[src/rtl/irq_cond_pkg.sv]
// Shared definitions for the interrupt conditioner: register map, defaults, channel mode.
package irq_cond_pkg;

  localparam int FILT_W_DEF = 8;

  // Word offsets decoded from paddr[7:2]
  localparam logic [5:0] OFF_ENABLE   = 6'd0;
  localparam logic [5:0] OFF_POLARITY = 6'd1;
  localparam logic [5:0] OFF_EDGE     = 6'd2;
  localparam logic [5:0] OFF_BOTHEDGE = 6'd3;
  localparam logic [5:0] OFF_FILTER   = 6'd4;
  localparam logic [5:0] OFF_STATE    = 6'd5;

  typedef enum logic [1:0] {
    MODE_LEVEL = 2'd0,
    MODE_RISE  = 2'd1,
    MODE_BOTH  = 2'd2
  } irq_mode_e;

  // BOTHEDGE only matters once EDGE is set
  function automatic irq_mode_e chan_mode(input logic edge_en, input logic both_en);
    if (!edge_en) return MODE_LEVEL;
    return both_en ? MODE_BOTH : MODE_RISE;
  endfunction

endpackage

[src/rtl/irq_cond_chan.sv]
// One interrupt channel: synchroniser, polarity, glitch filter, edge detect, output flop.
module irq_cond_chan
  import irq_cond_pkg::*;
#(
  parameter int FILT_W      = FILT_W_DEF,
  parameter int SYNC_STAGES = 2
) (
  input  logic              clk_i,
  input  logic              rstn_i,
  input  logic              raw_i,
  input  logic              en_i,
  input  logic              pol_i,
  input  logic              edge_i,
  input  logic              both_i,
  input  logic [FILT_W-1:0] filter_i,
  input  logic              pol_wr_i,   // polarity of this channel is changing this cycle
  input  logic              pol_new_i,  // polarity value being written
  output logic              state_o,
  output logic              irq_o
);

  logic [SYNC_STAGES-1:0] sync_q;
  logic [FILT_W-1:0]      cnt_q, cnt_d;
  logic                   f_q, f_d, fp_q, irq_q, irq_d;
  logic                   s;
  irq_mode_e              mode;

  assign s       = sync_q[SYNC_STAGES-1] ^ pol_i;
  assign mode    = chan_mode(edge_i, both_i);
  assign state_o = f_q;
  assign irq_o   = irq_q;

  // Filter: level must differ from f for more than filter_i cycles before f moves.
  // A polarity change re-seeds f with the new polarised level so no edge is seen.
  always_comb begin
    f_d   = f_q;
    cnt_d = cnt_q;
    if (pol_wr_i) begin
      f_d   = sync_q[SYNC_STAGES-1] ^ pol_new_i;
      cnt_d = '0;
    end else if (s == f_q) begin
      cnt_d = '0;
    end else if (cnt_q >= filter_i) begin
      f_d   = s;
      cnt_d = '0;
    end else if (cnt_q != '1) begin
      cnt_d = cnt_q + FILT_W'(1);
    end
  end

  // Output selection by mode; enable masks only the output, not the tracking state
  always_comb begin
    irq_d = 1'b0;
    case (mode)
      MODE_LEVEL: irq_d = f_q;
      MODE_RISE:  irq_d = f_q & ~fp_q;
      MODE_BOTH:  irq_d = f_q ^ fp_q;
      default:    irq_d = 1'b0;
    endcase
    irq_d = irq_d & en_i;
  end

  // Synchroniser, filter, previous-level and output registers
  always_ff @(posedge clk_i or negedge rstn_i) begin
    if (!rstn_i) begin
      sync_q <= '0;
      cnt_q  <= '0;
      f_q    <= 1'b0;
      fp_q   <= 1'b0;
      irq_q  <= 1'b0;
    end else begin
      sync_q <= {sync_q[SYNC_STAGES-2:0], raw_i};
      cnt_q  <= cnt_d;
      f_q    <= f_d;
      fp_q   <= pol_wr_i ? f_d : f_q;
      irq_q  <= irq_d;
    end
  end

endmodule

[src/rtl/irq_conditioner.sv]
// Interrupt conditioner top: APB3 config registers, read mux, array of channels.
module irq_conditioner
  import irq_cond_pkg::*;
#(
  parameter int NUM_IRQ     = 32,
  parameter int FILT_W      = FILT_W_DEF,
  parameter int SYNC_STAGES = 2
) (
  input  logic               clk_i,
  input  logic               rstn_i,
  input  logic               psel_i,
  input  logic               penable_i,
  input  logic [31:0]        paddr_i,
  input  logic [31:0]        pwdata_i,
  input  logic               pwrite_i,
  output logic [31:0]        prdata_o,
  output logic               pready_o,
  output logic               pslverr_o,
  input  logic [NUM_IRQ-1:0] irq_raw_i,
  output logic [NUM_IRQ-1:0] irqs_o
);

  logic [NUM_IRQ-1:0] enable_q, pol_q, edge_q, both_q, state;
  logic [FILT_W-1:0]  filter_q;
  logic [31:0]        prdata_q, rdata;
  logic [5:0]         off;
  logic               wr_en, rd_en, pol_wr;
  logic               unused_paddr;

  assign off          = paddr_i[7:2];
  assign wr_en        = psel_i & penable_i & pwrite_i;
  assign rd_en        = psel_i & ~penable_i & ~pwrite_i;
  assign pol_wr       = wr_en && (off == OFF_POLARITY);
  assign pready_o     = 1'b1;
  assign pslverr_o    = 1'b0;
  assign prdata_o     = prdata_q;
  assign unused_paddr = ^{paddr_i[31:8], paddr_i[1:0]};

  // Config register writes; STATE and unmapped offsets ignore writes
  always_ff @(posedge clk_i or negedge rstn_i) begin
    if (!rstn_i) begin
      enable_q <= '0;
      pol_q    <= '0;
      edge_q   <= '0;
      both_q   <= '0;
      filter_q <= '0;
    end else if (wr_en) begin
      case (off)
        OFF_ENABLE:   enable_q <= pwdata_i[NUM_IRQ-1:0];
        OFF_POLARITY: pol_q    <= pwdata_i[NUM_IRQ-1:0];
        OFF_EDGE:     edge_q   <= pwdata_i[NUM_IRQ-1:0];
        OFF_BOTHEDGE: both_q   <= pwdata_i[NUM_IRQ-1:0];
        OFF_FILTER:   filter_q <= pwdata_i[FILT_W-1:0];
        default: ;
      endcase
    end
  end

  // Read mux, zero-extended to the bus width
  always_comb begin
    rdata = '0;
    case (off)
      OFF_ENABLE:   rdata = 32'(enable_q);
      OFF_POLARITY: rdata = 32'(pol_q);
      OFF_EDGE:     rdata = 32'(edge_q);
      OFF_BOTHEDGE: rdata = 32'(both_q);
      OFF_FILTER:   rdata = 32'(filter_q);
      OFF_STATE:    rdata = 32'(state);
      default:      rdata = '0;
    endcase
  end

  // Read data captured in the setup phase, cleared otherwise
  always_ff @(posedge clk_i or negedge rstn_i) begin
    if (!rstn_i) prdata_q <= '0;
    else         prdata_q <= rd_en ? rdata : '0;
  end

  for (genvar g = 0; g < NUM_IRQ; g++) begin : g_chan
    irq_cond_chan #(
      .FILT_W      (FILT_W),
      .SYNC_STAGES (SYNC_STAGES)
    ) u_chan (
      .clk_i     (clk_i),
      .rstn_i    (rstn_i),
      .raw_i     (irq_raw_i[g]),
      .en_i      (enable_q[g]),
      .pol_i     (pol_q[g]),
      .edge_i    (edge_q[g]),
      .both_i    (both_q[g]),
      .filter_i  (filter_q),
      .pol_wr_i  (pol_wr && (pwdata_i[g] != pol_q[g])),
      .pol_new_i (pwdata_i[g]),
      .state_o   (state[g]),
      .irq_o     (irqs_o[g])
    );
  end

endmodule

[config.mk]
export PLATFORM = ihp-sg13g2
export DESIGN_NAME = irq_conditioner
export DESIGN_NICKNAME = d
export VERILOG_FILES = /design/src/rtl/irq_cond_pkg.sv /design/src/rtl/irq_cond_chan.sv /design/src/rtl/irq_conditioner.sv
export SDC_FILE = /design/constraint.sdc
export NUM_CORES = 1
export LEC_CHECK = 0
export ABC_AREA = 1
export BUFFER_PORTS_ARGS = -buffer_cell sg13g2_buf_2
export CAP_MARGIN = 15
export CORE_ASPECT_RATIO = 1.4
export CORE_MARGIN = 30
export CORE_UTILIZATION = 30
export CTS_BUF_LIST = sg13g2_buf_8 sg13g2_buf_16
export DETAILED_ROUTE_END_ITERATION = 8
export PLACE_DENSITY = 0.52
export SYNTH_ARGS = -nofsm -noshare
export SYNTH_HDL_FRONTEND = slang
export SYNTH_SLANG_ARGS = --single-unit
[constraint.sdc]
create_clock -name clk_i -period 1.61 [get_ports clk_i]
set_input_delay 0.0805 -clock clk_i [delete_from_list [all_inputs] [get_ports clk_i]]
set_output_delay 0.0805 -clock clk_i [all_outputs]
set_load 0.005 [all_outputs]
-- Word level (Yosys, flattened, before mapping)
Cells that the tools add are included.
- register bits after elaboration: 584
- latch bits: 0
- memory bits (writable): 0
- bits in read-only memories: 0
- bits of input ports: 101
- output and inout bits: 66
- logic and storage cells: 1050
- memories kept: 0
- add/sub/neg operators: 32
- multipliers: 0
- divide/modulo/power cells: 0
- magnitude comparators: 32
- eq/ne operators: 165
- shift-type cells: 0
- multiplexer cells: 354
- bitwise logic cells: 198
- reduce and logical (&&, ||, !) cells: 103
- operator list (cell ; count):
    8-bit two-way mux ; 128
    8-bit by 1-bit adder with 8-bit output, second input constant ; 32
    8-bit >= comparator ; 32
    8-bit != test, second input constant ; 32
    32-bit case mux with 6 select lines ; 1
    1-bit two-way mux ; 128
    2-bit two-way mux ; 64
    4-bit nonzero test ; 32
    1-bit case mux with 3 select lines ; 32
    1-bit bitwise XOR ; 96
    1-bit bitwise AND ; 68
    2-bit by 1-bit equality test with 1-bit output, second input constant ; 32
    2-bit equality test, second input constant ; 32
    2-bit logical NOT ; 32
    1-bit NOT ; 34
    1-bit logical AND ; 33
    1-bit equality test ; 32
    32-bit two-way mux ; 1
    1-bit != test ; 32
    6-bit by 2-bit equality test with 1-bit output, second input constant ; 2
    6-bit by 3-bit equality test with 1-bit output, second input constant ; 2
    2-bit AND reduction ; 5
    6-bit by 1-bit equality test with 1-bit output, second input constant ; 1
    6-bit logical NOT ; 1

-- Longest topological paths before layout
Gate-level depths: netlist of run 1.
- depth in word-level cells: 6
- gate-level depth with buffers: 16
- mapped depth without buffers: 14

-- Cells and area by module
A second synthesis of run 1 with hierarchy kept.
- cells, all modules: 3782
- area, all modules: 56918.9 um2
- by module, submodules not included (module ; instances ; cells an instance ; area an instance (um2) ; seq. area each (um2)):
    irq_cond_chan (g_chan[0].u_chan ...) ; 31 ; 88 ; 1313.6 ; 636.9
    irq_conditioner ; 1 ; 971 ; 14859.9 ; 8230.1
    irq_cond_chan (g_chan[8].u_chan) ; 1 ; 83 ; 1339.0 ; 636.9

-- Least setup slack after synthesis of run 1
No wires, ideal clock.
- path type: flip-flop to flip-flop
- start: register filter_q[1]
- end: register g_chan[31].u_chan.cnt_q[1]
- setup time: 0.125 ns
- arrival: 1.100 ns
- data required time: 1.485 ns
- path slack: 0.385 ns
- stages on the path, launching flop included: 15
- path buffers: 4
- period minus slack after synthesis: 1.225 ns
- cell sequence: dfrbpq_1 > buf_16 > inv_4 > buf_16 > buf_8 > a22oi_1 > o21ai_1 > nand2_1 > nand2_1 > nand2_1 > nand2_1 > nand2_2 > nand4_1 > buf_8 > nor3_2
- longest elaborated chain between the ends: 4
- elaborated cells on any way between the ends: 5
- classes of those cells: order compare (1); mux (3); reduce/logical (1)
- ends and longest elaborated chain (element ; line ; RTL):
    start, declared ; irq_conditioner.sv:24 ; logic [FILT_W-1:0] filter_q;
    start signal, assigned ; irq_conditioner.sv:53 ; OFF_FILTER: filter_q <= pwdata_i[FILT_W-1:0];
    8-bit >= comparator ; irq_cond_chan.sv:43 ; end else if (cnt_q >= filter_i) begin
    8-bit two-way mux ; irq_cond_chan.sv:43 ;
    8-bit two-way mux ; irq_cond_chan.sv:41 ; end else if (s == f_q) begin
    8-bit two-way mux ; irq_cond_chan.sv:38 ; if (pol_wr_i) begin
    via g_chan[31].u_chan.cnt_d[1] ; irq_cond_chan.sv:23 ; logic [FILT_W-1:0] cnt_q, cnt_d;
    end signal, assigned ; irq_cond_chan.sv:73 ; cnt_q <= cnt_d;
    end, declared ; irq_cond_chan.sv:23 ;
The timed path passes the listed nets, and every way through them passes these cells.
A chain may end at the register's enable or synchronous reset.

-- Final worst setup path of run 1
- start: register filter_q[0]
- end: register g_chan[8].u_chan.cnt_q[1]
- longest elaborated chain between the ends: 4
- elaborated cells on any way between the ends: 5
- classes of those cells: order compare (1); mux (3); reduce/logical (1)
- ends and longest elaborated chain (element ; line):
    8-bit >= comparator ; irq_cond_chan.sv:43
    8-bit two-way mux ; irq_cond_chan.sv:43
    8-bit two-way mux ; irq_cond_chan.sv:41
    8-bit two-way mux ; irq_cond_chan.sv:38
    via g_chan[8].u_chan.cnt_d[1] ; irq_cond_chan.sv:23
    end signal, assigned ; irq_cond_chan.sv:73
    end, declared ; irq_cond_chan.sv:23
The timed path passes the listed nets, and every way through them passes these cells.

==> results of run 1 <==
## critical path, delay by kind of cell, from the launching register on
family | cells | cell delay [ns]
compound gates | 1 | 0.09
buf+inv | 3 | 0.30
flops | 1 | 0.22
simple gates | 10 | 0.78
## repair_timing
action                                  CTS  global route
hold endpoints to repair                187             0
endpoints found under the setup margin    8            45
pin swaps                                 0             1
setup buffers                             2            13
hold buffers                             63             0
gates resized for setup                  12            28
## metrics by stage
stage / hold WS [ns] / power (mW) / cells / worst slack, ns / TNS (ns)
final: 0.09473 / 37.80 / 3874 / 0.09286 / 0
after global routing: 0.03399 / 38.95 / 3874 / -0.04832 / -0.3619
after detailed placement: 0.1718 / 24.60 / 3699 / -0.2095 / -1.511
after CTS: 0.01636 / 37.95 / 3861 / 0.01365 / 0
after global placement: 0.1718 / 24.58 / 3699 / -0.1997 / -1.387
after floorplan: 0.1127 / 23.73 / 3443 / 0.3846 / 0
## sequential cells by signal, indices dropped and copies added (netlist names)
signal	cells
edge_q	32
filter_q	8
prdata_o	32
pol_q	32
g_chan.u_chan.sync_q	64
g_chan.u_chan.fp_q	32
g_chan.u_chan.irq_o	32
g_chan.u_chan.state_o	32
enable_q	32
both_q	32
g_chan.u_chan.cnt_q	256
## worst min-delay path by stage
stage,startpoint,end,depth (start not counted)
floorplan,irq_raw_i[0],g_chan[0].u_chan.sync_q[0],0
global placement,irq_raw_i[2],g_chan[2].u_chan.sync_q[0],1
detailed placement,irq_raw_i[22],g_chan[22].u_chan.sync_q[0],1
CTS,pwdata_i[7],pol_q[7],3
global route,pwdata_i[7],pol_q[7],3
finish,pwdata_i[7],g_chan[7].u_chan.fp_q,4
## area by class of cell
class                      count  area, µm²  area share
sequential                   584      28620      0.4619
multi-input combinational   2217      20760      0.3351
timing repair buffer         569       5890     0.09505
clock buffer                  97       4400     0.07101
inverter                     405       2275     0.03672
tie                            2      14.52   0.0002343
## cell families after synthesis
group | after synthesis
XOR/XNOR | 106
buffers and inverters | 640
AO/OA/AOI/OAI | 627
AND/OR/NAND/NOR | 1484
flip-flops | 584
other | 2
## routing by layer
| layer | wire length [µm] | vias to the layer above |
|---|---|---|
| Metal3 | 50630 | 348 |
| Metal1 | - | 12482 |
| Metal5 | 22 | - |
| Metal2 | 64280 | 10921 |
| Metal4 | 3223 | 3 |
## cell usage in the layout (no fill, tap or decap), types with 98 or more instances in the layout
cell / synthesis / final
nand2_1: 699 / 698
dfrbpq_1: 584 / 578
inv_1: 394 / 394
nor2_1: 345 / 345
o21ai_1: 291 / 291
buf_1: 102 / 227
buf_2: 43 / 206
a22oi_1: 185 / 185
nor3_2: 144 / 148
xnor2_1: 105 / 105
buf_16: 8 / 98
## where the power goes
| part | switching [mW] | internal, mW | total, mW |
|---|---|---|---|
| clock network | 4.48 | 8.74 | 13.2 |
| registers | 0.527 | 20.9 | 21.4 |
| logic | 1.95 | 1.21 | 3.16 |
==> impl_metrics.tcl, run 1 <==
set metrics [dict create \
    status "finished with violations" \
    violations "max-fanout violations" \
    synth_common_cells "nand2_1, dfrbpq_1, inv_1" \
    antenna_found_initial 0 \
    muxShareOfSynthArea 0 \
    r2r_cells 14 \
    max_freq_mhz 659.1 \
    layout-drive-gt1-share 0.1717 \
    portBuffers 138 \
    worstMarginPinSlew_ns 0.3442 \
    syn_area_mm2 0.05476 \
    max_cap_violations 0 \
    max-slew-margin-rel 0.8627 \
    crit_type "flop to flop" \
    synth_xor_area_frac 0.02810 \
    synthSimpleGateAreaFrac 0.2344 \
    drc 0 \
    path_cells "inv_8 -> buf_16 -> o21ai_1 -> nand2_1 -> nand2_1 -> nand2_1 -> nand2_1 -> nand2_1 -> nand2_1 -> nand2_2 -> nand2_2 -> nand3_1 -> buf_4 -> nor3_1" \
    vias 23754 \
    power.density_mw_per_mm2 610.1 \
    num_io_pins 167 \
    drv_slew 0 \
    synth_compound_area_frac 0.1160 \
    dpl.hpwl_um 91790 \
    synth_comb_area_leader "simple AND/OR/NAND/NOR gates" \
    rsz0062_at_grt "true" \
    synth_most_common_cell "nand2_1" \
    place_congestion 0.5132 \
    antenna_left 0 \
    via_per_inst 6.132 \
    syn_avg_cell_area_um2 15.90 \
    drtIter0Drc 919 \
    synth_top_area_frac 0.5225 \
    rr_endpoint "g_chan[8].u_chan.cnt_q[1]" \
    clock-sinks 584 \
    grtUsageTotal 0.06398 \
    fillers 11743 \
    synthCells 3443 \
    die-area_mm2 0.2381 \
    wl_um 118200 \
    max_stage_delay_ns 0.23 \
    start_util 0.3022 \
    dpl-instance-area_mm2 0.05620 \
    syn_nets 3544 \
    use_metal3 0.09931 \
    num_antenna_cells 0 \
    rows 133 \
    taps 0 \
    cpMostUsedCell "nand2_1" \
    cts_tree "built" \
    critPathCapture "g_chan[8].u_chan.cnt_q[1]" \
    skew_ns 0.01984 \
    min_period_ns 1.517 \
    synth_area_leader_cell "dfrbpq_1" \
    yosys-top-cells-area "dfrbpq_1, nand2_1, o21ai_1, nor2_1, nor3_2" \
    clockBufferDepth 3 \
    die_h_um 565.5 \
    grt_start_max_net_pins 17 \
    critPathLaunchType "flop" \
    reg2reg_slack_ns 0.09 \
    htree_levels 4 \
    rr_startpoint "filter_q[0]" \
    grt_use_metal4 0.001365 \
    utilization 0.3419 \
    max-vdd-ir-drop_v 0.01699 \
    grt-ovfl-total 0 \
    hold_class "input port to flop" \
    clk_pin_slew_ns 0.03 \
    end_kind "flop" \
    first_pass_iters 5 \
    coreArea_mm2 0.1812 \
    wl_per_cell_um 30.50 \
    critical_path.slowest_cell "nand3_1" \
    die_w_um 421.1 \
    tritoncts.num_buffers 90 \
    setup_violations 0 \
    synth_cell_types 32 \
    cp_data_required_time_ns 1.81 \
    grt_util_metal2 0.1613 \
    clock_latency_ns 0.35 \
    fin_area_mm2 0.06196 \
    grt_pass1_vias 24221 \
    startpoint "filter_q[0]" \
    grt_pass1_wl_um 177400 \
    period_share 0.9423 \
    root_buffer "buf_16" \
    synth_ff_type "dfrbpq_1" \
    area_growth_syn_to_layout_pct 13.15 \
    leakagePower_nw 7769 \
    crit_arrival_ns 1.72 \
    hold_violations 0 \
    worstPathMaxFanout 8 \
    ys_seq_area_frac 0.5225 \
    ys_ff_latch 584 \
    nets 3970 \
    grt-busiest-layer "Metal2" \
    ys_warn_count 1 \
    drv_fanout 1 \
]
(Power assumes the default switching activity.)
==> run 2, diff against run 1 <==
CORE_UTILIZATION = 60   (was 30)
CTS_BUF_LIST = sg13g2_buf_4   (was sg13g2_buf_8 sg13g2_buf_16)
PLACE_DENSITY = 0.87   (was 0.52)
==> impl_metrics.tcl, run 2 (synthesis gave the netlist of run 1 again) <==
set metrics [dict create \
    max-vdd-ir-drop_v 0.008157 \
    antenna_left 0 \
    clockBufferDepth 3 \
    worst-path-buf-inv 5 \
    wl_per_cell_um 28.40 \
    tritoncts.num_buffers 107 \
    rsz0062_at_grt "false" \
    mostFrequentLayoutCell "nand2_1" \
    path_cells "dlygate4sd3_1 -> buf_2 -> nor3_2 -> nand2_2 -> nor2_2 -> nand2_2 -> buf_4 -> buf_1 -> a21oi_2 -> o21ai_1 -> nand4_1 -> buf_4 -> nor3_2" \
    regMostFlops "g_chan.u_chan.cnt_q" \
    min_period_ns 1.493 \
    grt_pass1_wl_um 166200 \
    cts_tree "built" \
    max-slew-margin-rel 0.8719 \
    htree_levels 4 \
    clk_pin_slew_ns 0.05 \
    hold_class "input port to flop" \
    critPathTopFamily "buffers and inverters" \
    die_h_um 417.5 \
    max_freq_mhz 669.9 \
    period_share 0.9271 \
    drtIter0Drc 1974 \
    total_power_mw 30.77 \
    taps 0 \
    crit_arrival_ns 1.85 \
    layout-drive-gt1-share 0.1656 \
    critPathLaunchType "input port" \
    worstPathMaxFanout 8 \
    max_stage_delay_ns 0.36 \
    antenna_found_initial 0 \
    clock_latency_ns 0.50 \
    power.density_mw_per_mm2 516.9 \
    end_kind "flop" \
    hold_violations 0 \
    num_io_pins 167 \
    grt_start_max_net_pins 17 \
    max_cap_violations 0 \
    setup_violations 0 \
    critical_path.slowest_cell "dlygate4sd3_1" \
    largest_reg_flops 256 \
    skew_ns 0.03180 \
    via_per_inst 6.489 \
    coreArea_mm2 0.09056 \
    vias 25708 \
    grtUsageTotal 0.1063 \
    drv_fanout 1 \
    placedCellCount 3694 \
    violations "max-fanout violations" \
    final_cell_mix "nand2_1, dfrbpq_1, inv_1" \
    die-area_mm2 0.1316 \
    dpl.hpwl_um 79520 \
    die_w_um 315.3 \
    area_growth_syn_to_layout_pct 8.698 \
    portBuffers 138 \
    drv_slew 0 \
    crit_type "input port to flop" \
    place_congestion 0.5299 \
    leakagePower_nw 2322 \
    num_antenna_cells 0 \
    rows 94 \
    cp_data_required_time_ns 1.97 \
    root_buffer "buf_4" \
    fin_cells 3962 \
    biggestRegsByFlops "g_chan.u_chan.cnt_q: 256 flops, g_chan.u_chan.sync_q: 64 flops" \
    first_pass_iters 5 \
    start_util 0.6047 \
    wl_um 112500 \
    status "finished with violations" \
    grt_pass1_vias 23770 \
    worstMarginPinSlew_ns 0.3212 \
    drc 0 \
    clock-sinks 584 \
    nets 4001 \
    grt-ovfl-total 0 \
    fin_setup_tns_ns 0 \
]
[run 2: changes by cell type in the layout (fill, tap and decap cells not counted), moves of 15 or more]
cell	previous run	this run
inv_1	394	432
dlygate4sd3_1	63	93
inv_2	3	18
buf_16	98	0
buf_4	44	145
buf_8	28	13
buf_1	227	248
[run 2: area by class of cell]
| cell class | instances | area, µm² |
|---|---|---|
| Sequential cell | 584 | 28610 |
| Tie cell | 2 | 14.52 |
| Clock inverter | 58 | 377.4 |
| Multi-Input combinational cell | 2217 | 20730 |
| Fill cell | 4066 | 31040 |
| Inverter | 405 | 2268 |
| Timing Repair Buffer | 583 | 5877 |
| Clock buffer | 113 | 1640 |
[run 2: worst paths after layout]
kind	startpoint	end	slack, ns	cells past startpoint
max	paddr_i[6]	g_chan[24].u_chan.cnt_q[4]	0.12	13
min	irq_raw_i[16]	g_chan[16].u_chan.sync_q[0]	0.08	2
max reg2reg	filter_q[0]	g_chan[17].u_chan.cnt_q[5]	0.13	14
min reg2reg	g_chan[27].u_chan.sync_q[0]	g_chan[27].u_chan.sync_q[1]	0.19	0
max in group asynchronous	rstn_i	g_chan[29].u_chan.cnt_q[3]	0.68	5
min in group asynchronous	rstn_i	g_chan[21].u_chan.state_o	0.40	3
[run 2: worst register-to-register path, stage delays in order, from the launching register on]
cell,delay (ns)
dfrbpq_1,0.26
inv_8,0.07
buf_1,0.15
o21ai_1,0.13
nand2_1,0.07
nand2_1,0.04
nand2_1,0.05
nand2_1,0.04
nand2_1,0.06
nand2_1,0.05
nand2_2,0.05
nand2_1,0.05
nand3_1,0.07
buf_1,0.15
nor3_1,0.11
[run 2: report_power, final]
group	internal, mW	switching (mW)
Sequential	20.7	0.553
Clock	2.73	3.59
Combinational	1.19	1.95
Total	24.7	6.09
[run 2: what timing repair did]
item                                    in CTS  in global routing
endpoints found under the setup margin      10                156
endpoints found under the hold margin      262                 24
setup buffers                                1                  3
gates resized for setup                      1                  8
hold buffers                                68                 25
[run 2: routing by layer]
layer	wire length, µm	up-vias	GRT usage	part of all wire
Metal1	-	12591	-	-
Metal5	112	-	0	0.0010
Metal3	44610	1310	0.1525	0.40
Metal2	57620	11791	0.2787	0.51
Metal4	10180	16	0.007488	0.090
[run 2: through the flow]
stage | hold WS, ns | utilization | area (µm²) | setup WS (ns)
3_5_place_dp | 0.1720 | 0.6174 | 55920 | 0.0002370
5_1_grt | -0.006712 | 0.6573 | 59520 | 0.01400
3_3_place_gp | 0.1713 | 0.6174 | 55920 | 0.06969
2_1_floorplan | 0.1127 | - | 54760 | 0.3846
4_1_cts | 0.01370 | 0.6521 | 59060 | 0.01522
6_report | 0.07829 | 0.6573 | 59520 | 0.1173
==> run 3, diff against run 2 <==
CORE_MARGIN = 20   (was 30)
==> impl_metrics.tcl, run 3 (synthesis gave the netlist of run 1 again) <==
set metrics [dict create \
    max-vdd-ir-drop_v 0.01199 \
    final_cell_mix "nand2_1, dfrbpq_1, inv_1" \
    drv_slew 0 \
    critical_path.slowest_cell "dfrbpq_1" \
    dpl.hpwl_um 79550 \
    rows 93 \
    skew_ns 0.02650 \
    clk_pin_slew_ns 0.06 \
    fin_setup_tns_ns 0 \
    rsz0062_at_grt "true" \
    vias 25825 \
    start_util 0.6112 \
    first_pass_iters 5 \
    root_buffer "buf_4" \
    wl_per_cell_um 28.66 \
    clockBufferDepth 3 \
    power.density_mw_per_mm2 513.9 \
    grt_pass1_wl_um 169300 \
    grt-ovfl-total 0 \
    drtIter0Drc 1966 \
    worstPathMaxFanout 8 \
    tritoncts.num_buffers 102 \
    fillers 3963 \
    wl_um 113100 \
    period_share 0.9352 \
    clkPwrFrac 0.200 \
    grtUsageTotal 0.1197 \
    utilization 0.6643 \
    antenna_found_initial 2 \
    place_congestion 0.5397 \
    taps 0 \
    crit_arrival_ns 1.84 \
    htree_levels 4 \
    cp_data_required_time_ns 1.95 \
    min_period_ns 1.506 \
    regArea_mm2 0.02861 \
    coreArea_mm2 0.08960 \
    num_io_pins 167 \
    layout-drive-gt1-share 0.1680 \
    end_kind "flop" \
    drv_fanout 1 \
    portBuffers 138 \
    hold_class "input port to flop" \
    comb_power_share 0.104 \
    area_growth_syn_to_layout_pct 8.701 \
    num_antenna_cells 0 \
    clock-sinks 584 \
    crit_type "flop to flop" \
    intPower_mw 24.62 \
    largest_reg_flops 256 \
    power_frac_seq 0.696 \
    drc 0 \
    grt_start_max_net_pins 17 \
    nets 3987 \
    biggestRegsByFlops "g_chan.u_chan.cnt_q: 256 flops, g_chan.u_chan.sync_q: 64 flops" \
    antenna_left 0 \
    multi_input_area_mm2 0.02073 \
    die_w_um 295.3 \
    clock_latency_ns 0.49 \
    status "finished with violations" \
    die_h_um 397.5 \
    via_per_inst 6.543 \
    worstMarginPinSlew_ns 0.3840 \
    violations "max-fanout violations" \
    mostFrequentLayoutCell "nand2_1" \
    critPathLaunchType "flop" \
    max_cap_violations 0 \
    grt_pass1_vias 24408 \
    max_freq_mhz 664.2 \
    die-area_mm2 0.1174 \
    leakagePower_nw 2277 \
    max_stage_delay_ns 0.27 \
    cpMostUsedCell "nand2_1" \
    max-slew-margin-rel 0.8469 \
    switching_share 0.1950 \
    setup_violations 0 \
    regMostFlops "g_chan.u_chan.cnt_q" \
    cts_tree "built" \
    hold_violations 0 \
    power.switching_mw 5.967 \
    path_cells "inv_8 -> buf_2 -> o21ai_1 -> nand2_1 -> nand2_1 -> nand2_1 -> nand2_1 -> nand2_1 -> nand2_1 -> nand2_2 -> nand2_1 -> nand3_1 -> buf_2 -> nor3_1" \
]
-- run 3: power by group through the flow --
stage	combinational [mW]	clock (mW)	sequential, mW
CTS	3.06	5.98	21.3
floorplan	2.43	0	21.3
global route	3.51	6.61	21.3
finish	3.18	6.12	21.3
global placement	2.80	0	21.5
detailed placement	2.93	0	21.5
-- run 3: critical path: cells and delay by family, from the launching register on --
family,cells,cell delay [ns]
and+or+nand+nor,10,0.64
buffers and inverters,3,0.36
DFF,1,0.27
AOI/OAI and AO/OA,1,0.12
-- run 3: through the flow --
step / cells / hold WS, ns / area, µm² / total power, mW / setup WS, ns
2_1_floorplan: 3443 / 0.1127 / 54760 / 23.73 / 0.3846
3_3_place_gp: 3686 / 0.1711 / 55990 / 24.32 / 0.06752
3_5_place_dp: 3686 / 0.1715 / 55990 / 24.46 / 0.01022
4_1_cts: 3920 / 0.01572 / 59050 / 30.31 / 0.02117
5_1_grt: 3947 / -0.008690 / 59530 / 31.46 / -0.002705
6_report: 3947 / 0.08457 / 59530 / 30.59 / 0.1043
-- run 3: worst paths after layout --
check	start	slack, ns	endpoint	depth (start not counted)
max reg2reg	filter_q[0]	0.10	g_chan[17].u_chan.cnt_q[5]	14
max	filter_q[0]	0.10	g_chan[17].u_chan.cnt_q[5]	14
max in group asynchronous	rstn_i	0.71	g_chan[21].u_chan.irq_o	6
min	irq_raw_i[17]	0.08	g_chan[17].u_chan.sync_q[0]	2
min reg2reg	g_chan[25].u_chan.sync_q[0]	0.19	g_chan[25].u_chan.sync_q[1]	0
min in group asynchronous	rstn_i	0.39	g_chan[16].u_chan.irq_o	4
-- run 3: area by class of cell --
type,instances,area share
Clock buffer,113,0.02756
Clock inverter,52,0.004968
Inverter,405,0.03810
Multi-Input combinational cell,2217,0.3483
Sequential cell,584,0.4807
Tie cell,2,0.0002439
Timing Repair Buffer,574,0.1001
-- run 3: repair_timing --
| item | in CTS | in global routing |
|---|---|---|
| hold endpoints to repair | 265 | 27 |
| pin swaps | 0 | 0 |
| endpoints found under the setup margin | 4 | 158 |
| setup buffers | 1 | 0 |
| hold buffers | 68 | 27 |
| gates resized for setup | 0 | 11 |
| cloned | 0 | 0 |
-- run 3: metal layers --
| layer | global-route usage | routed length [µm] | vias to the layer above |
|---|---|---|---|
| Metal2 | 0.3130 | 56380 | 11916 |
| Metal1 | - | - | 12540 |
| Metal4 | 0.007062 | 10760 | 10 |
| Metal5 | 0 | 55 | - |
| Metal3 | 0.1741 | 45900 | 1359 |
